**config.mk**
```make
export PLATFORM = asap7
export DESIGN_NAME = dmem_arbiter
export DESIGN_NICKNAME = d
export VERILOG_FILES = /design/src/rtl/dmem_arb_pkg.sv /design/src/rtl/dmem_arbiter_rr_arb2.sv /design/src/rtl/dmem_arbiter.sv
export SDC_FILE = /design/constraint.sdc
export NUM_CORES = 1
export LEC_CHECK = 0
export ABC_AREA = 1
export BUFFER_PORTS_ARGS = -buffer_cell BUFx4_ASAP7_75t_R
export CAP_MARGIN = 40
export CORE_ASPECT_RATIO = 1.2
export CORE_MARGIN = 1.5
export CORE_UTILIZATION = 45
export CORNER = BC
export CTS_BUF_LIST = BUFx8_ASAP7_75t_R
export CTS_CLUSTER_DIAMETER = 10
export DETAILED_ROUTE_END_ITERATION = 10
export GPL_ROUTABILITY_DRIVEN = 0
export PLACE_DENSITY = 0.83
export SYNTH_ARGS = -nofsm -noshare
export SYNTH_HDL_FRONTEND = slang
export SYNTH_HIERARCHICAL = 1
export SYNTH_MINIMUM_KEEP_SIZE = 0
export SYNTH_SLANG_ARGS = --single-unit
```
**constraint.sdc**
```tcl
# times in ps, capacitances in fF
create_clock -name clk_i -period 320 [get_ports clk_i]
set_input_delay 16 -clock clk_i [delete_from_list [all_inputs] [get_ports clk_i]]
set_output_delay 16 -clock clk_i [all_outputs]
set_load 0.5 [all_outputs]
```
**src/rtl/dmem_arb_pkg.sv**
```systemverilog
// Shared types and constants for the data-memory sequencing arbiter.
package dmem_arb_pkg;

  typedef enum logic [1:0] {
    IDLE   = 2'd0,
    ACCESS = 2'd1,
    RESP   = 2'd2
  } state_t;

  localparam logic PORT_CPU = 1'b0;
  localparam logic PORT_DBG = 1'b1;

  localparam int LAT_W = 3;

endpackage

```
**src/rtl/dmem_arbiter_rr_arb2.sv**
```systemverilog
// Two-way combinational picker: round-robin on ties unless fixed priority
// is selected, in which case port 0 always wins.
module rr_arb2 (
  input  logic [1:0] i_req,
  input  logic       i_last_gnt,
  input  logic       i_fixed_prio,
  output logic [1:0] o_gnt
);

  // One-hot grant; on a tie the port that did not win last time goes next.
  always_comb begin
    o_gnt = 2'b00;
    case (i_req)
      2'b01:   o_gnt = 2'b01;
      2'b10:   o_gnt = 2'b10;
      2'b11: begin
        if (i_fixed_prio || i_last_gnt) begin
          o_gnt = 2'b01;
        end else begin
          o_gnt = 2'b10;
        end
      end
      default: o_gnt = 2'b00;
    endcase
  end

endmodule

```
**src/rtl/dmem_arbiter.sv**
```systemverilog
// Data-memory arbiter: grants one of two requesters, holds the strobes for a
// fixed window, and acks with read data or an error for illegal addresses.
module dmem_arbiter
  import dmem_arb_pkg::*;
#(
  parameter int DEPTH      = 32,
  parameter int MEM_LAT    = 1,
  parameter int FIXED_PRIO = 0
) (
  input  logic        clk_i,
  input  logic        rst_i,
  input  logic        req0_i,
  input  logic        req1_i,
  input  logic        we0_i,
  input  logic        we1_i,
  input  logic [31:0] addr0_i,
  input  logic [31:0] addr1_i,
  input  logic [31:0] wdata0_i,
  input  logic [31:0] wdata1_i,
  output logic        ack0_o,
  output logic        ack1_o,
  output logic [31:0] rdata_o,
  output logic        err_o,
  output logic        stall0_o,
  output logic        memread_o,
  output logic        memwrite_o,
  output logic [31:0] memaddr_o,
  output logic [31:0] writedata_o,
  input  logic [31:0] memdata_i
);

  localparam logic [31:0]      LP_MAX_ADDR = 32'(DEPTH - 4);
  localparam logic [LAT_W-1:0] LP_LAT_INIT = LAT_W'(MEM_LAT - 1);
  localparam logic             LP_FIXED    = (FIXED_PRIO != 0);

  state_t           r_state;
  state_t           w_state_nxt;
  logic             r_we;
  logic [31:0]      r_addr;
  logic [31:0]      r_wdata;
  logic             r_port;
  logic             r_err;
  logic [LAT_W-1:0] r_lat_cnt;
  logic             r_last_gnt;
  logic [31:0]      r_rdata;

  logic [1:0]  w_gnt;
  logic        w_grant;
  logic        w_sel_port;
  logic        w_sel_we;
  logic [31:0] w_sel_addr;
  logic [31:0] w_sel_wdata;
  logic        w_sel_legal;
  logic        w_lat_done;
  logic        w_in_access;
  logic        w_in_resp;

  rr_arb2 u_arb (
    .i_req        ({req1_i, req0_i}),
    .i_last_gnt   (r_last_gnt),
    .i_fixed_prio (LP_FIXED),
    .o_gnt        (w_gnt)
  );

  assign w_grant     = (r_state == IDLE) && (w_gnt != 2'b00);
  assign w_sel_port  = w_gnt[1];
  assign w_lat_done  = (r_lat_cnt == {LAT_W{1'b0}});
  assign w_in_access = (r_state == ACCESS);
  assign w_in_resp   = (r_state == RESP);

  // Operand mux for the winning port plus the word-alignment/range check.
  always_comb begin
    if (w_sel_port == PORT_DBG) begin
      w_sel_we    = we1_i;
      w_sel_addr  = addr1_i;
      w_sel_wdata = wdata1_i;
    end else begin
      w_sel_we    = we0_i;
      w_sel_addr  = addr0_i;
      w_sel_wdata = wdata0_i;
    end
    w_sel_legal = (w_sel_addr[1:0] == 2'b00) && (w_sel_addr <= LP_MAX_ADDR);
  end

  // State register.
  always_ff @(posedge clk_i or negedge rst_i) begin
    if (!rst_i) begin
      r_state <= IDLE;
    end else begin
      r_state <= w_state_nxt;
    end
  end

  // Next-state logic; rejected accesses skip the memory window entirely.
  always_comb begin
    w_state_nxt = r_state;
    case (r_state)
      IDLE: begin
        if (w_grant) begin
          if (w_sel_legal) begin
            w_state_nxt = ACCESS;
          end else begin
            w_state_nxt = RESP;
          end
        end else begin
          w_state_nxt = IDLE;
        end
      end
      ACCESS: begin
        if (w_lat_done) begin
          w_state_nxt = RESP;
        end else begin
          w_state_nxt = ACCESS;
        end
      end
      RESP:    w_state_nxt = IDLE;
      default: w_state_nxt = IDLE;
    endcase
  end

  // Operand latches, latency counter, grant history and read-data holding.
  always_ff @(posedge clk_i or negedge rst_i) begin
    if (!rst_i) begin
      r_we       <= 1'b0;
      r_addr     <= 32'h0000_0000;
      r_wdata    <= 32'h0000_0000;
      r_port     <= PORT_CPU;
      r_err      <= 1'b0;
      r_lat_cnt  <= {LAT_W{1'b0}};
      r_last_gnt <= PORT_DBG;
      r_rdata    <= 32'h0000_0000;
    end else if (w_grant) begin
      r_we       <= w_sel_we;
      r_addr     <= w_sel_addr;
      r_wdata    <= w_sel_wdata;
      r_port     <= w_sel_port;
      r_last_gnt <= w_sel_port;
      r_err      <= ~w_sel_legal;
      r_lat_cnt  <= LP_LAT_INIT;
      // Cleared here so the zero is already visible in the error ack cycle.
      if (!w_sel_legal) begin
        r_rdata <= 32'h0000_0000;
      end
    end else if (w_in_access) begin
      if (w_lat_done) begin
        if (!r_we) begin
          r_rdata <= memdata_i;
        end
      end else begin
        r_lat_cnt <= r_lat_cnt - LAT_W'(1);
      end
    end
  end

  assign memread_o   = w_in_access & ~r_we;
  assign memwrite_o  = w_in_access & r_we;
  assign memaddr_o   = w_in_access ? r_addr  : 32'h0000_0000;
  assign writedata_o = w_in_access ? r_wdata : 32'h0000_0000;
  assign ack0_o      = w_in_resp & (r_port == PORT_CPU);
  assign ack1_o      = w_in_resp & (r_port == PORT_DBG);
  assign err_o       = w_in_resp & r_err;
  assign rdata_o     = r_rdata;
  assign stall0_o    = req0_i & ~ack0_o;

endmodule

```
Yosys cells after proc, flatten, opt, wreduce, memory -nomap -nowiden
Cells that the tools add are included.

Output and inout bits: 102. Register bits: 105.

Reductions and logical operators: 10. Mux-type cells: 19. Bitwise gates (word level): 10. $lt $le $gt $ge: 1. Equality and inequality tests: 8. $add $sub $neg: 1.

Operators with widths (count): $mux 32 (9); $le 32x5->1 const B (1); $mux 3 (3); $mux 2 (4); $and 1x1->1 (6); $eq 2x2->1 const B (3); $pmux 2 s3 (1); $reduce_bool 2->1 (3); $eq 2x1->1 const B (2); $logic_not 2->1 (2); $ne 2x2->1 const B (2); $not 1->1 (4); $pmux 2 s2 (1); $reduce_and 4->1 (1); $logic_not 3->1 (1); $sub 3x1->3 const B (1); $logic_and 1x1->1 (2); $ne 2x1->1 const B (1); $reduce_and 2->1 (1); $mux 1 (1).

Longest topological paths before layout
Gate-level depths: netlist of run 1.

Word-level depth: 8. Mapped depth: 16.

Hierarchy
Netlist of run 1, hierarchy kept.

By module, submodules not included: dmem_arbiter (cells an instance 731, instances 1, seq. area each 39.803 sq um, area each 90.935 sq um); rr_arb2 (cells an instance 8, instances 1, seq. area each 0.000 sq um, area each 0.671 sq um).

Least setup slack after synthesis of run 1
OpenSTA, ideal clock, no wires.

Kind: flip-flop to flip-flop. Start point: register r_last_gnt. End point: register r_rdata[0], in the netlist rdata_o[0]. Buffers on the path: 3. Cell stages (with the launch flop): 17. Library setup time: 15.3 ps. Data required time: 304.7 ps. Path slack: 67.5 ps. Arrival time: 237.3 ps. Clock period less this slack: 252.5 ps. Path through: DFFASRHQNx1 INVx1 INVx2 NAND2x1 OAI21x1 BUFx6f BUFx6f NAND2x1 OAI21x1 NOR2x1 NAND2x1 NOR2x1 NAND2x1 OAI21x1 NAND2x2 BUFx6f OAI21x1.

Word-level cells in the longest chain between the ends: 7. Elaborated cells between the ends (all ways): 14. Those cells by class: order compare (1); eq/ne (2); mux (4); reduce/logical (7).

RTL lines: start: declaration (RTL line dmem_arbiter.sv:44) `logic r_last_gnt;`; start signal: assignment (RTL line dmem_arbiter.sv:137) `r_last_gnt <= w_sel_port;`; $mux 2 * (RTL line dmem_arbiter_rr_arb2.sv:17) `if (i_fixed_prio || i_last_gnt) begin`; $pmux 2 s3 * (RTL line dmem_arbiter_rr_arb2.sv:13) `case (i_req)`; named net w_gnt[1] (RTL line dmem_arbiter.sv:47) `logic [1:0] w_gnt;`; $mux 32 (RTL line dmem_arbiter.sv:73) `if (w_sel_port == PORT_DBG) begin`; $le 32x5->1 or $logic_not 2->1 (tied branches) (RTL line dmem_arbiter.sv:82) `w_sel_legal = (w_sel_addr[1:0] == 2'b00) && (w_sel_addr <= LP_MAX_ADDR);`; $logic_and 1x1->1 (RTL line dmem_arbiter.sv:82); $ne 2x2->1 (no source line); $reduce_and 4->1 (no source line); end signal: assignment (RTL line dmem_arbiter.sv:147) `r_rdata <= memdata_i;`; end: declaration (RTL line dmem_arbiter.sv:45) `logic [31:0] r_rdata;`.

Mark *: on every way through the listed nets, which the timed path passes. The rest lies on a longest branch. A chain may end at the register's enable or synchronous reset.

Worst setup path in the final report of run 1
Start point: register r_last_gnt. End point: register r_rdata[1], in the netlist rdata_o[1].

The elaborated chain is that of the path after synthesis.

==> results by stage, run 1 <==
Outcome:
- The flow ran to the end, and the final reports show no timing, DRC or antenna violations.

Route:
- The number of design-rule violations left by the first detailed-router iteration is 183.
- The antenna violation net count after detailed routing is 0.
- Summing over every cut layer, the via total after detailed routing is 7574.
- After detailed routing, the number of remaining DRC violations is 0.
- For this block, wires on M2 add up to 806 µm.
- The aggregate routed wire length is 2480 µm.
- Wire segments on M3 add up to 1180 µm in the final route.
- Dividing the detail-routed wire length by the instance count gives 1.98 µm.
- The routed length on M4 is 312 µm.
- The pre-antenna-repair detailed-routing pass consisted of 4 iterations.
- Dividing the detail-routed via count by the number of cells gives 6.06.

Worst setup path:
- The end point of the critical path is rdata_o[1].
- The arrival time of data at the critical path endpoint is 338 ps.
- STA classifies the critical path startpoint as a flip-flop.
- The stage delay of the slowest cell on the critical path is 40 ps.
- The data required time at the worst endpoint is 348 ps.
- Traced cell by cell, the critical path runs through INVx1, INVx2, NAND2x1, OAI21x1, BUFx6f, NAND2x1, OAI21x1, NOR2x1, NAND2x1, NOR2x1, NAND2x1, OAI21x1, NAND2x2, BUFx6f, OAI21x1.
- In this run the worst setup path begins at r_last_gnt.
- The count of cell instances traversed by the critical path is 15.
- Of all nets on the critical path, the largest fanout is 43.
- The setup path with the least slack is of type reg -> reg.
- The endpoint identified for the worst register-to-register timing path is rdata_o[1].
- The startpoint of the most critical register-to-register path is r_last_gnt.
- The number of cells on the worst reg-to-reg path is 15.
- In this design, the largest share of critical-path delay is due to simple AND/OR/NAND/NOR gates.
- The sort of element at the end of the critical path is a flip-flop.
- For this design, the slowest cell found on the critical path is DFFASRHQNx1_ASAP7_75t_R.
- Together, buffers and inverters on the worst path number 4.
- Across all register-to-register paths, the minimum setup slack is 10 ps.

Logic synthesis:
- The sequential-to-total area share from yosys stat is 43.5%.
- The count of unique library cells instantiated by Yosys is 23.
- The share of synthesized area in the top cell type comes to 43.5%.
- The synthesized cell area is 91.6 µm².
- Synthesis produced 739 cells.
- After synthesis, the cell types taking the most area are DFFASRHQNx1_ASAP7_75t_R 43%, AO21x1_ASAP7_75t_R 9.6%, NOR2x1_ASAP7_75t_R 8.7%.
- Ranked by instance count, the synthesized netlist is headed by 130 x INVx1_ASAP7_75t_R, 105 x DFFASRHQNx1_ASAP7_75t_R, 101 x AO21x1_ASAP7_75t_R, 91 x NOR2x1_ASAP7_75t_R, 78 x NAND2x1_ASAP7_75t_R.
- The cell with the most instances after synthesis is INVx1_ASAP7_75t_R.
- For this run, the number of Yosys warnings is 33.
- For this run, the leading register cell type out of synthesis is DFFASRHQNx1_ASAP7_75t_R.
- The proportion of synthesized flip-flops having asynchronous set or reset is 100%.
- The leading area contributor after synthesis is DFFASRHQNx1_ASAP7_75t_R.
- The flip-flop and latch count after synthesis is 105.
- A synthesized cell averages 0.124 µm².

GRT:
- The all-layer global routing usage is 9.87%.
- The first global-routing pass estimated 3790 µm of wire.
- The total overflow left after global routing is 0.
- Entering global routing, the biggest net connects 83 pins.
- The number of global-route vias before repair is 7172.

Placed design:
- The number of placed instances, taps included, is 1192.
- The HPWL after detailed placement is 1930 µm.
- The number of buffers inserted by port buffering is 267.

Pwr:
- The analysis attributes to cell leakage a power of 0.0704 µW.
- Across the VDD grid, the largest voltage drop is 3.98 mV.
- For this design the ratio of total power to cell area is 12700 nW/µm².

Clock network:
- The number of levels in the clock H-tree is 3.
- The clock reaches the later pin of the worst-skew pair after 43 ps.
- The number of clock buffers added by TritonCTS is 9.
- The cell sitting at the root of the clock tree is a BUFx8_ASAP7_75t_R.
- CTS saw 105 sinks.
- The TritonCTS clock tree is built.
- The clock passes through at most 2 buffers.
- The number of setup buffers added after CTS is 0.
- After clock tree synthesis, the clock-pin slew on the worst setup and hold paths is 17 ps.

STA:
- Summed over all failing endpoints, the final setup total negative slack is 0 ps.
- The final setup skew is 3.07 ps.
- Setup repair after global routing left no endpoint under its margin.
- Based on the critical path, the design can be clocked at up to 3230 MHz.
- The number of hold-slack violations in the final timing report is 0.
- The number of pins exceeding their max-slew limit in the final report came to 0.
- Across all hold checks on the routed design, the worst slack comes to 1.85 ps.
- The time the final worst path needs with I/O delays and setup is 310 ps.
- The relative slew slack is 35.8%.
- Setup violations remaining at the end of the flow were counted as 0.
- Dividing the final minimum period by the clock period gives 96.8%.
- The actual slew at the worst max-slew pin is 206 ps.

Layout:
- The relative area change from synthesis to final layout is 42.7%.
- The fraction of final layout cells with drive strength greater than 1 is 34.4%.
- The post-layout instance count excluding filler cells is 1249.
- In the final design database the tool counted 1296 nets.
- The final antenna diode count is 0.
- Summing all multi-input logic gate instances after layout gives 41.9 µm².
- The count of filler cells inserted in the layout is 1029.
- The area taken by flip-flops and latches is 39.8 µm².

Job:
- The max capacitance violation total is 0.

Floorplan:
- The I/O pin count is 268.
- The number of rows in the core area is 57.
- The horizontal die dimension is 16.0 µm.
- The overall die area is 299 µm².
- The vertical die dimension is 18.6 µm.
- The effective utilization at floorplan is 45.9%.
- The core region is 199 µm².

Min path:
- The path category of the worst min-delay check is in -> reg.
## metrics by stage
step / instance area (µm²) / worst slack [ps] / power (µW) / utilization (%)
floorplan: 96.2 / 67.5 / 1170 / -
detailed placement: 125 / 25.5 / 1300 / 62.5
global route: 131 / 0.194 / 1720 / 65.5
global placement: 125 / 27.3 / 1300 / 62.5
finish: 131 / 10.2 / 1660 / 65.5
CTS: 130 / 22.9 / 1660 / 65.4
## area by class of cell
| cell class | count | share of cell area [%] |
|---|---|---|
| clock buffers | 9 | 1.20 |
| clock inverters | 7 | 1.08 |
| inverters | 133 | 4.49 |
| multi-input cells | 452 | 32.0 |
| flip-flops and latches | 105 | 30.5 |
| well taps | 114 | 2.54 |
| tie cells | 107 | 3.58 |
| repair buffers | 322 | 24.6 |
## worst register-to-register path, stage by stage, from the launching register on
cell                     delay [ps]
DFFASRHQNx1_ASAP7_75t_R          40
INVx1_ASAP7_75t_R                12
INVx2_ASAP7_75t_R                 9
NAND2x1_ASAP7_75t_R               9
OAI21x1_ASAP7_75t_R              17
BUFx6f_ASAP7_75t_R               26
NAND2x1_ASAP7_75t_R              39
OAI21x1_ASAP7_75t_R              14
NOR2x1_ASAP7_75t_R               11
NAND2x1_ASAP7_75t_R               9
NOR2x1_ASAP7_75t_R                9
NAND2x1_ASAP7_75t_R              10
OAI21x1_ASAP7_75t_R              23
NAND2x2_ASAP7_75t_R              24
BUFx6f_ASAP7_75t_R               25
OAI21x1_ASAP7_75t_R              19
## flip-flops by register name (all words and copies together), names as in the netlist
signal	flops
r_addr	32
r_wdata	32
rdata_o	32
r_lat_cnt	3
r_state	2
r_err	1
r_last_gnt	1
r_port	1
r_we	1
## worst min-delay path by stage
stage	from	slack, ps	cells after the start	to
3_5_place_dp	memdata_i[31]	37	3	rdata_o[31]
6_report	memdata_i[14]	2	4	rdata_o[14]
4_1_cts	memdata_i[11]	0.1	4	rdata_o[11]
5_1_grt	memdata_i[14]	0.06	4	rdata_o[14]
3_3_place_gp	memdata_i[31]	37	3	rdata_o[31]
2_1_floorplan	rst_i	-10	0	r_last_gnt
## what timing repair did
item,CTS,global route
hold buffers,39,2
setup endpoints to repair,0,7
endpoints found under the hold margin,34,3
resized for setup,0,1
## per-layer routing
layer / vias to the layer above / share of wire (%) / global-route usage [%]
M7: - / 0 / 0
M1: 2952 / - / -
M6: 0 / 0 / 0
M2: 3886 / 33 / 19.5
M4: 156 / 13 / 4.59
M3: 580 / 48 / 20.0
M5: 0 / 7.2 / 4.44
## where the power goes
group          total [µW]  leakage (µW)  switching, µW  internal, µW
clock                 350       0.00205            201           149
combinational         641        0.0569            338           304
sequential            669        0.0115           96.2           573
total                1660        0.0704            635          1030
## layout by cell type (no fill, tap or decap), drive strengths merged
| cell type | instances |
|---|---|
| TIELO | 2 |
| CKINVDC | 3 |
| NOR2 | 91 |
| DFFASRHQN | 105 |
| OAI21 | 60 |
| AND2 | 42 |
| OA211 | 1 |
| OR2 | 3 |
| TIEHI | 105 |
| OR4 | 1 |
| BUF | 331 |
| NAND3 | 1 |
| INV | 137 |
| OA21 | 1 |
| AO21 | 101 |
| NAND2 | 79 |
| AOI21 | 7 |
| AND3 | 65 |
## kinds of logic after synthesis
kind of cell | share of synthesized area [%]
AND/OR/NAND/NOR | 27.2
buffers and inverters | 10.9
AO/OA/AOI/OAI | 18.4
flip-flops | 43.5
other | 0.0955
Power figures use the tool's default switching activity.
==> inputs of run 2 (changes only) <==
PLACE_DENSITY = 0.84   (was 0.83)
SYNTH_HIERARCHICAL = default   (was 1)
SYNTH_MINIMUM_KEEP_SIZE = default   (was 0)
==> run 2 against run 1 <==
  * Clock power is 9.1% lower
  * Core utilization is 0.41 points higher
  * Cell count is 4.1% lower
  * Register-to-register slack better by 31 ps
  * Sequential cell count stayed put
==> results by stage, run 2 <==
Route:
- The routed length on M4 is 328 µm (was 312 µm).
- The number of search-and-repair iterations in the first detailed-routing pass is 3 (was 4).
- The antenna violation net count after detailed routing came to 0 (unchanged).
- The M2 layer wirelength in the final routing is 819 µm (was 806 µm).
- The post-route DRC violation count is 0 (unchanged).
- The final routed wire length divided by cell count is 1.99 µm (was 1.98 µm).
- The aggregate routed wire length is 2380 µm (was 2480 µm).
- The via count normalized by instance count is 6.12 (was 6.06).
- The routed wire length on M3 came to 1080 µm (was 1180 µm).
- The via total after detailed routing is 7328 (was 7574).
- The number of design-rule violations left by the first detailed-router iteration is 197 (was 183).

Min path:
- The hold path endpoint is rdata_o[4] (was rdata_o[14]).
- The path category of the worst min-delay check was in -> reg (unchanged).
- The hold path startpoint is memdata_i[4] (was memdata_i[14]).
- The hold-critical path depth is 4 (unchanged).

Floorplan:
- The effective utilization at floorplan is 45.7% (was 45.9%).
- The core footprint is 192 µm² (was 199 µm²).
- The overall die area is 288 µm² (was 299 µm²).
- The vertical die dimension is 18.3 µm (was 18.6 µm).
- The number of rows in the core area is 56 (was 57).
- The horizontal die dimension is 15.7 µm (was 16.0 µm).
- The I/O pin count was 268 (unchanged).

Clock network:
- The number of setup buffers added after CTS is 0 (unchanged).
- The clock latency at the later pin of the worst-skew pair came to 43 ps (about the same).
- The number of levels in the clock H-tree is 3 (unchanged).
- The worst-case clock buffer depth is 2 (unchanged).
- The clock input transition at the sequential cells of the worst setup and hold paths is 18 ps (was 17 ps).
- The number of clock buffers inserted by TritonCTS is 9 (unchanged).
- The root buffer cell is BUFx8_ASAP7_75t_R (unchanged).
- The TritonCTS clock tree is built (unchanged).
- The post-cts sizing count came to 0 (unchanged).
- The number of sinks on the clock net came to 105 (unchanged).

Layout:
- The post-layout instance count excluding filler cells came to 1198 (was 1249).
- The number of nets in the finished design is 1247 (was 1296).
- The fraction of final layout cells with drive strength greater than 1 is 35.9% (was 34.4%).
- Top library cells by usage in the layout, fill and taps aside: 267 x BUFx4_ASAP7_75t_R, 125 x NAND2x1_ASAP7_75t_R, 106 x NOR2x1_ASAP7_75t_R (was 267 x BUFx4_ASAP7_75t_R, 130 x INVx1_ASAP7_75t_R, 105 x DFFASRHQNx1_ASAP7_75t_R, 105 x TIEHIx1_ASAP7_75t_R, 101 x AO21x1_ASAP7_75t_R).
- The relative area change from synthesis to final layout is 44.3% (was 42.7%).
- The finished layout cell area is 126 µm² (was 131 µm²).
- The final antenna diode count was 0 (unchanged).
- The most frequent standard cell in the layout excluding fill and tap cells is BUFx4_ASAP7_75t_R (unchanged).

Pwr:
- The maximum vdd drop is 3.65 mV (was 3.98 mV).
- The static leakage power is 0.0663 µW (was 0.0704 µW).
- The total power divided by cell area is 9830 nW/µm² (was 12700 nW/µm²).

Logic synthesis:
- Dominant cells by area after synthesis: DFFASRHQNx1_ASAP7_75t_R 45%, NAND2x1_ASAP7_75t_R 12%, NOR2x1_ASAP7_75t_R 11% (was DFFASRHQNx1_ASAP7_75t_R 43%, AO21x1_ASAP7_75t_R 9.6%, NOR2x1_ASAP7_75t_R 8.7%).
- The leading area contributor after synthesis is DFFASRHQNx1_ASAP7_75t_R (unchanged).
- The share of the synthesized area in compound gates (AO/OA/AOI/OAI) was 21.4% (was 18.4%).
- Commonest cells post-synth: 125 x NAND2x1_ASAP7_75t_R, 106 x NOR2x1_ASAP7_75t_R, 105 x AO21x1_ASAP7_75t_R, 105 x DFFASRHQNx1_ASAP7_75t_R, 95 x INVx1_ASAP7_75t_R (was 130 x INVx1_ASAP7_75t_R, 105 x DFFASRHQNx1_ASAP7_75t_R, 101 x AO21x1_ASAP7_75t_R, 91 x NOR2x1_ASAP7_75t_R, 78 x NAND2x1_ASAP7_75t_R).
- The synthesized cell area came to 87.7 µm² (was 91.6 µm²).
- The main flop type after synthesis is DFFASRHQNx1_ASAP7_75t_R (unchanged).
- The cell with the most instances after synthesis is NAND2x1_ASAP7_75t_R (was INVx1_ASAP7_75t_R).
- The average footprint of a synthesized cell is 0.129 µm² (was 0.124 µm²).
- The share of Yosys cell area claimed by the top area cell type is 45.4% (was 43.5%).
- The sequential-to-total area share from yosys stat is 45.4% (was 43.5%).
- The simple-gate area share of the yosys netlist is 24.5% (was 27.2%).
- The share of synthesized cell area in full adder, half adder and majority cells is 0% (unchanged).
- The count of unique library cells instantiated by Yosys is 20 (was 23).
- The count of mapped cells out of synthesis is 678 (was 739).
- The flip-flop and latch count after synthesis was 105 (unchanged).
- The number of warnings printed during yosys synthesis is 1 (was 33).
- The proportion of synthesized flip-flops having asynchronous set or reset was 100% (unchanged).
- The xor and xnor area share after synthesis came to 0% (unchanged).
- The largest family of logic cells by synthesized area is simple AND/OR/NAND/NOR gates (unchanged).

Placed design:
- The placed cell area is 121 µm² (was 125 µm²).
- The placed wire-length estimate came to 1820 µm (was 1930 µm).
- The minimum setup slack after placement is 44.5 ps (was 25.5 ps).
- The number of buffers inserted by port buffering came to 267 (unchanged).
- The placed instance count is 1132 (was 1192).

STA:
- The time the final worst path needs with I/O delays and setup was 278 ps (was 310 ps).
- The total negative setup slack came to 0 ps (unchanged).
- The worst hold slack is 0.788 ps (was 1.85 ps).
- The final setup skew is 2.97 ps (was 3.07 ps).
- The number of hold-slack violations in the final timing report is 0 (unchanged).
- The part of the cycle the worst path needs was 87.0% (was 96.8%).
- The number of pins exceeding their max-slew limit in the final report is 0 (unchanged).
- The actual slew at the worst max-slew pin is 241 ps (was 206 ps).
- The count of final setup violators is 0 (unchanged).
- The upper clock frequency limit is 3590 MHz (was 3230 MHz).
- RSZ-0062 raised after global routing: no (unchanged).
- The relative slew slack is 24.7% (was 35.8%).
- The post-layout worst setup margin is 41.6 ps (was 10.2 ps).

Worst setup path:
- The worst-case register-to-register setup slack came to 42 ps (was 10 ps).
- The library cell contributing the largest single delay on the critical path is DFFASRHQNx1_ASAP7_75t_R (unchanged).
- The sort of element at the end of the critical path is a flip-flop (unchanged).
- The reg-to-reg endpoint is rdata_o[5] (was rdata_o[1]).
- Worst path cell trace: INVx1, AOI21x1, BUFx6f, NAND2x1, NAND2x1, NOR2x1, NAND2x1, NOR2x1, NAND2x1, OAI21x1, NAND2x2, BUFx3, OAI21x1 (was INVx1, INVx2, NAND2x1, OAI21x1, BUFx6f, NAND2x1, OAI21x1, NOR2x1, NAND2x1, NOR2x1, NAND2x1, OAI21x1, NAND2x2, BUFx6f, OAI21x1).
- The peak fanout along the critical path was 30 (was 43).
- The number of cells on the worst reg-to-reg path was 13 (was 15).
- In this design, the critical path's most frequently occurring cell is NAND2x1_ASAP7_75t_R.
- The path type of the worst setup path is reg -> reg (unchanged).
- The stage delay of the slowest cell on the critical path is 46 ps (was 40 ps).
- The arrival time of data at the critical path endpoint came to 307 ps (was 338 ps).
- The type of element launching the critical path is a flip-flop (unchanged).
- The data required time at the worst endpoint is 348 ps (about the same).
- The startpoint of the most critical register-to-register path is r_last_gnt (unchanged).

GRT:
- The all-layer global routing usage is 9.91% (was 9.87%).
- The first-pass GRT wire length is 3680 µm (was 3790 µm).
- The number of global-route vias before repair is 7087 (was 7172).
- The global-route congestion overflow total was 0 (unchanged).
- The pin count of the biggest net entering global routing is 83 (unchanged).

Outcome:
- Result of the run: finished clean (unchanged).

Job:
- The max capacitance violation total is 0 (unchanged).
[run 2: changes by cell type after synthesis, sizes merged, moves of 2 or more]
cell	delta
AO21	+4
AND3	-63
INV	-37
OA21	+37
OR2	-2
AOI21	-6
NOR2	+15
AND2	-37
BUF	-6
NAND2	+47
OAI21	-12
[run 2: area by class of cell]
class / instances / area (µm²)
fillers: 1007 / 65.4
multi-input cells: 435 / 40.3
flip-flops and latches: 105 / 39.8
repair buffers: 329 / 32.2
tie cells: 105 / 4.59
inverters: 96 / 4.21
well taps: 112 / 3.27
clock buffers: 9 / 1.57
clock inverters: 7 / 0.554
[run 2: worst max-delay path by stage]
stage | from | to | slack, ps | cells past startpoint
2_1_floorplan | r_last_gnt | rdata_o[10] | 73 | 12
3_3_place_gp | r_last_gnt | rdata_o[9] | 49 | 12
3_5_place_dp | r_last_gnt | rdata_o[6] | 45 | 12
4_1_cts | r_last_gnt | rdata_o[5] | 44 | 12
5_1_grt | r_last_gnt | rdata_o[6] | 29 | 12
6_report | r_last_gnt | rdata_o[5] | 42 | 13
[run 2: per-layer routing]
metal  vias to the layer above  part of all wire (%)  global-route usage [%]
M4                         146                    14                    4.86
M6                           0                     0                       0
M2                        3802                    34                    21.4
M1                        2798                     -                       -
M7                           -                     0                       0
M5                           0                   6.5                    4.35
M3                         582                    45                    18.5
[run 2: kinds of logic after synthesis]
family,Yosys count
DFF,105
AOI/OAI and AO/OA,192
and+or+nand+nor,243
buffers and inverters,137
other,1
[run 2: where the power goes]
part           total, µW  leakage [µW]  switching (µW)  internal (µW)
logic                398        0.0528             191            207
clock network        318       0.00176             178            140
registers            528        0.0117            57.0            471
[run 2: repair_timing]
action / CTS / global route
endpoints found under the hold margin: 48 / 3
hold buffers: 47 / 3
setup endpoints to repair: 0 / 0
[run 2: through the flow]
step,total power (µW),utilization (%)
after floorplan,808,-
after global placement,915,62.9
after detailed placement,920,62.9
after CTS,1250,65.8
after global routing,1280,65.9
final,1240,65.9
[run 2: worst max-delay path: cells and delay by family (launching register included)]
family | cells | cell delay, ps
flip-flops | 1 | 46
AND/OR/NAND/NOR | 7 | 88
buffers and inverters | 3 | 63
AO/OA/AOI/OAI | 3 | 46
==> inputs of run 3 (changes only) <==
PLACE_DENSITY = 0.86   (was 0.84)
SLEW_MARGIN = 10   (was default)
clock period = 255 ps   (was 320 ps; I/O delays follow)
==> run 3 against run 2 <==
  * The flow now finishes with violations (negative setup slack)
  * Sequential cell count unchanged
  * Largest cell class unchanged
  * Wire length grew 6.6%
  * Critical endpoint is now rdata_o[20]
  * Maximum frequency up 8.2%
  * Critical path depth is 1 higher
  * Largest power group unchanged
==> results by stage, run 3 (synthesis gave the netlist of run 2 again) <==
Outcome:
- Result of the run: finished, violations left (was finished clean).
- The checks that failed: negative setup slack.

STA:
- The total negative setup slack is -10.9 ps (was 0 ps).
- The time the final worst path needs with I/O delays and setup is 257 ps (was 278 ps).
- The part of the cycle the worst path needs is 101% (was 87.0%).
- The number of pins exceeding their max-slew limit in the final report came to 0 (unchanged).
- The number of hold-slack violations in the final timing report is 0 (unchanged).
- The upper clock frequency limit was 3890 MHz (was 3590 MHz).
- RSZ-0062 raised after global routing: yes (was no).
- The post-layout worst setup margin is -2.38 ps (was 41.6 ps).
- The relative slew slack is 60.2% (was 24.7%).
- The count of final setup violators came to 8 (was 0).
- The final setup skew was 3.02 ps (was 2.97 ps).
- The actual slew at the worst max-slew pin is 127 ps (was 241 ps).

Pwr:
- The total power divided by cell area is 12300 nW/µm² (was 9830 nW/µm²).
- The overall power is 1650 µW (was 1240 µW).
- The static leakage power was 0.0714 µW (was 0.0663 µW).
- The maximum vdd drop is 4.68 mV (was 3.65 mV).

Clock network:
- The number of sinks on the clock net is 105 (unchanged).
- The number of levels in the clock H-tree is 3 (unchanged).
- The worst-case clock buffer depth was 2 (unchanged).
- The clock latency at the later pin of the worst-skew pair came to 43 ps (about the same).
- The clock input transition at the sequential cells of the worst setup and hold paths is 15 ps (was 18 ps).
- The number of clock buffers inserted by TritonCTS is 9 (unchanged).
- The root buffer cell is BUFx8_ASAP7_75t_R (unchanged).
- The TritonCTS clock tree was built (unchanged).

Floorplan:
- The core footprint is 192 µm² (unchanged).
- The number of rows in the core area was 56 (unchanged).
- The overall die area is 288 µm² (unchanged).
- The horizontal die dimension came to 15.7 µm (unchanged).
- The effective utilization at floorplan came to 45.7% (unchanged).
- The I/O pin count is 268 (unchanged).
- The vertical die dimension is 18.3 µm (unchanged).

Placed design:
- The number of buffers inserted by port buffering is 267 (unchanged).
- The placed wire-length estimate is 1820 µm (about the same).
- The placed instance count is 1136 (was 1132).
- The placed cell area is 121 µm² (about the same).

Min path:
- The hold path startpoint is addr1_i[21] (was memdata_i[4]).
- The path category of the worst min-delay check was in -> reg (unchanged).

Route:
- The final routed wire length divided by cell count was 2.00 µm (was 1.99 µm).
- The via total after detailed routing is 7599 (was 7328).
- The antenna violation net count after detailed routing is 0 (unchanged).
- The post-route DRC violation count came to 0 (unchanged).
- The aggregate routed wire length was 2540 µm (was 2380 µm).
- The number of search-and-repair iterations in the first detailed-routing pass was 4 (was 3).
- The via count normalized by instance count came to 6.00 (was 6.12).
- The number of design-rule violations left by the first detailed-router iteration came to 152 (was 197).

Layout:
- The number of nets in the finished design is 1315 (was 1247).
- The final antenna diode count is 0 (unchanged).
- The final core utilization was 69.6% (was 65.9%).
- The most frequent standard cell in the layout excluding fill and tap cells is BUFx4_ASAP7_75t_R (unchanged).
- Top library cells by usage in the layout, fill and taps aside: 268 x BUFx4_ASAP7_75t_R, 119 x NAND2x1_ASAP7_75t_R, 106 x NOR2x1_ASAP7_75t_R (was 267 x BUFx4_ASAP7_75t_R, 125 x NAND2x1_ASAP7_75t_R, 106 x NOR2x1_ASAP7_75t_R).
- The finished layout cell area is 134 µm² (was 126 µm²).
- The fraction of final layout cells with drive strength greater than 1 is 40.3% (was 35.9%).
- The post-layout instance count excluding filler cells is 1266 (was 1198).
- The relative area change from synthesis to final layout came to 52.3% (was 44.3%).

Worst setup path:
- The data required time at the worst endpoint was 291 ps (was 348 ps).
- The peak fanout along the critical path is 19 (was 30).
- The cell class contributing the biggest share of worst-path delay is simple AND/OR/NAND/NOR gates (unchanged).
- The sort of element at the end of the critical path is a flip-flop (unchanged).
- The library cell contributing the largest single delay on the critical path is DFFASRHQNx1_ASAP7_75t_R (unchanged).
- The most prevalent standard cell on the critical path is NAND2x1_ASAP7_75t_R (unchanged).
- The path type of the worst setup path is reg -> reg (unchanged).
- Worst path cell trace: BUFx3, OAI21x1, BUFx3, BUFx6f, NAND2x1, NAND2x1, NOR2x1, NAND2x1, NOR2x1, NAND2x1, OAI21x1, NAND2x2, BUFx12f, OAI21x1 (was INVx1, AOI21x1, BUFx6f, NAND2x1, NAND2x1, NOR2x1, NAND2x1, NOR2x1, NAND2x1, OAI21x1, NAND2x2, BUFx3, OAI21x1).
- The critical path launch point is r_last_gnt (unchanged).
- The arrival time of data at the critical path endpoint is 294 ps (was 307 ps).
- The stage delay of the slowest cell on the critical path came to 44 ps (was 46 ps).
- The type of element launching the critical path is a flip-flop (unchanged).
- The count of buffering cells on the critical path with inverters included is 4 (was 3).
- The startpoint of the most critical register-to-register path is r_last_gnt (unchanged).

GRT:
- The pin count of the biggest net entering global routing was 67 (was 83).
- The all-layer global routing usage was 10.2% (was 9.91%).
- The first-pass GRT wire length is 3760 µm (was 3680 µm).
- The number of global-route vias before repair is 7197 (was 7087).
- The global-route congestion overflow total is 0 (unchanged).

Job:
- The max capacitance violation total came to 0 (unchanged).
[run 3: layer usage]
layer  track usage, %  vias to the layer above  wire length, µm
M1                  -                     2934                -
M2               20.5                     3931              813
M3               20.4                      592             1210
M4               4.61                      142              348
M5               4.39                        0              165
M6                  0                        0                0
M7                  0                        -                0
[run 3: tightest hold or removal path: cells and delay by family]
family	cells	cell delay, ps
buf+inv	2	21
simple gates	2	15
compound gates	1	7
[run 3: final cells by class]
type	instances	area, µm²
tie	105	4.59
multi-input combinational	435	40.6
tap	112	3.27
timing repair buffer	397	38.3
fill	940	58.3
clock buffer	10	1.75
clock inverter	6	1.01
sequential	105	39.8
inverter	96	4.21
[run 3: worst paths after layout]
| path | end | slack, ps | cells past startpoint |
|---|---|---|---|
| max in group asynchronous | r_wdata[16] | 176 | 4 |
| max reg2reg | rdata_o[20] | -2 | 14 |
| max | rdata_o[20] | -2 | 14 |
| min reg2reg | rdata_o[12] | 38 | 1 |
| min in group asynchronous | r_addr[27] | 6 | 3 |
| min | r_addr[21] | 1 | 5 |
[run 3: what timing repair did]
item                                   4_1_cts  5_1_grt
hold buffers                               100        1
resized for setup                            0       20
setup endpoints to repair                    0       32
endpoints found under the hold margin      124        1
setup buffers                                0        6
[run 3: where the power goes]
part	switching, µW	internal, µW
clock	235	196
combinational	257	298
sequential	70.7	590
[run 3: per-stage QoR]
stage,setup WS (ps),hold WS (ps)
2_1_floorplan,8.37,-13.0
3_3_place_gp,11.5,33.6
3_5_place_dp,8.85,32.6
4_1_cts,6.05,0.128
5_1_grt,-8.46,0.186
6_report,-2.38,1.17
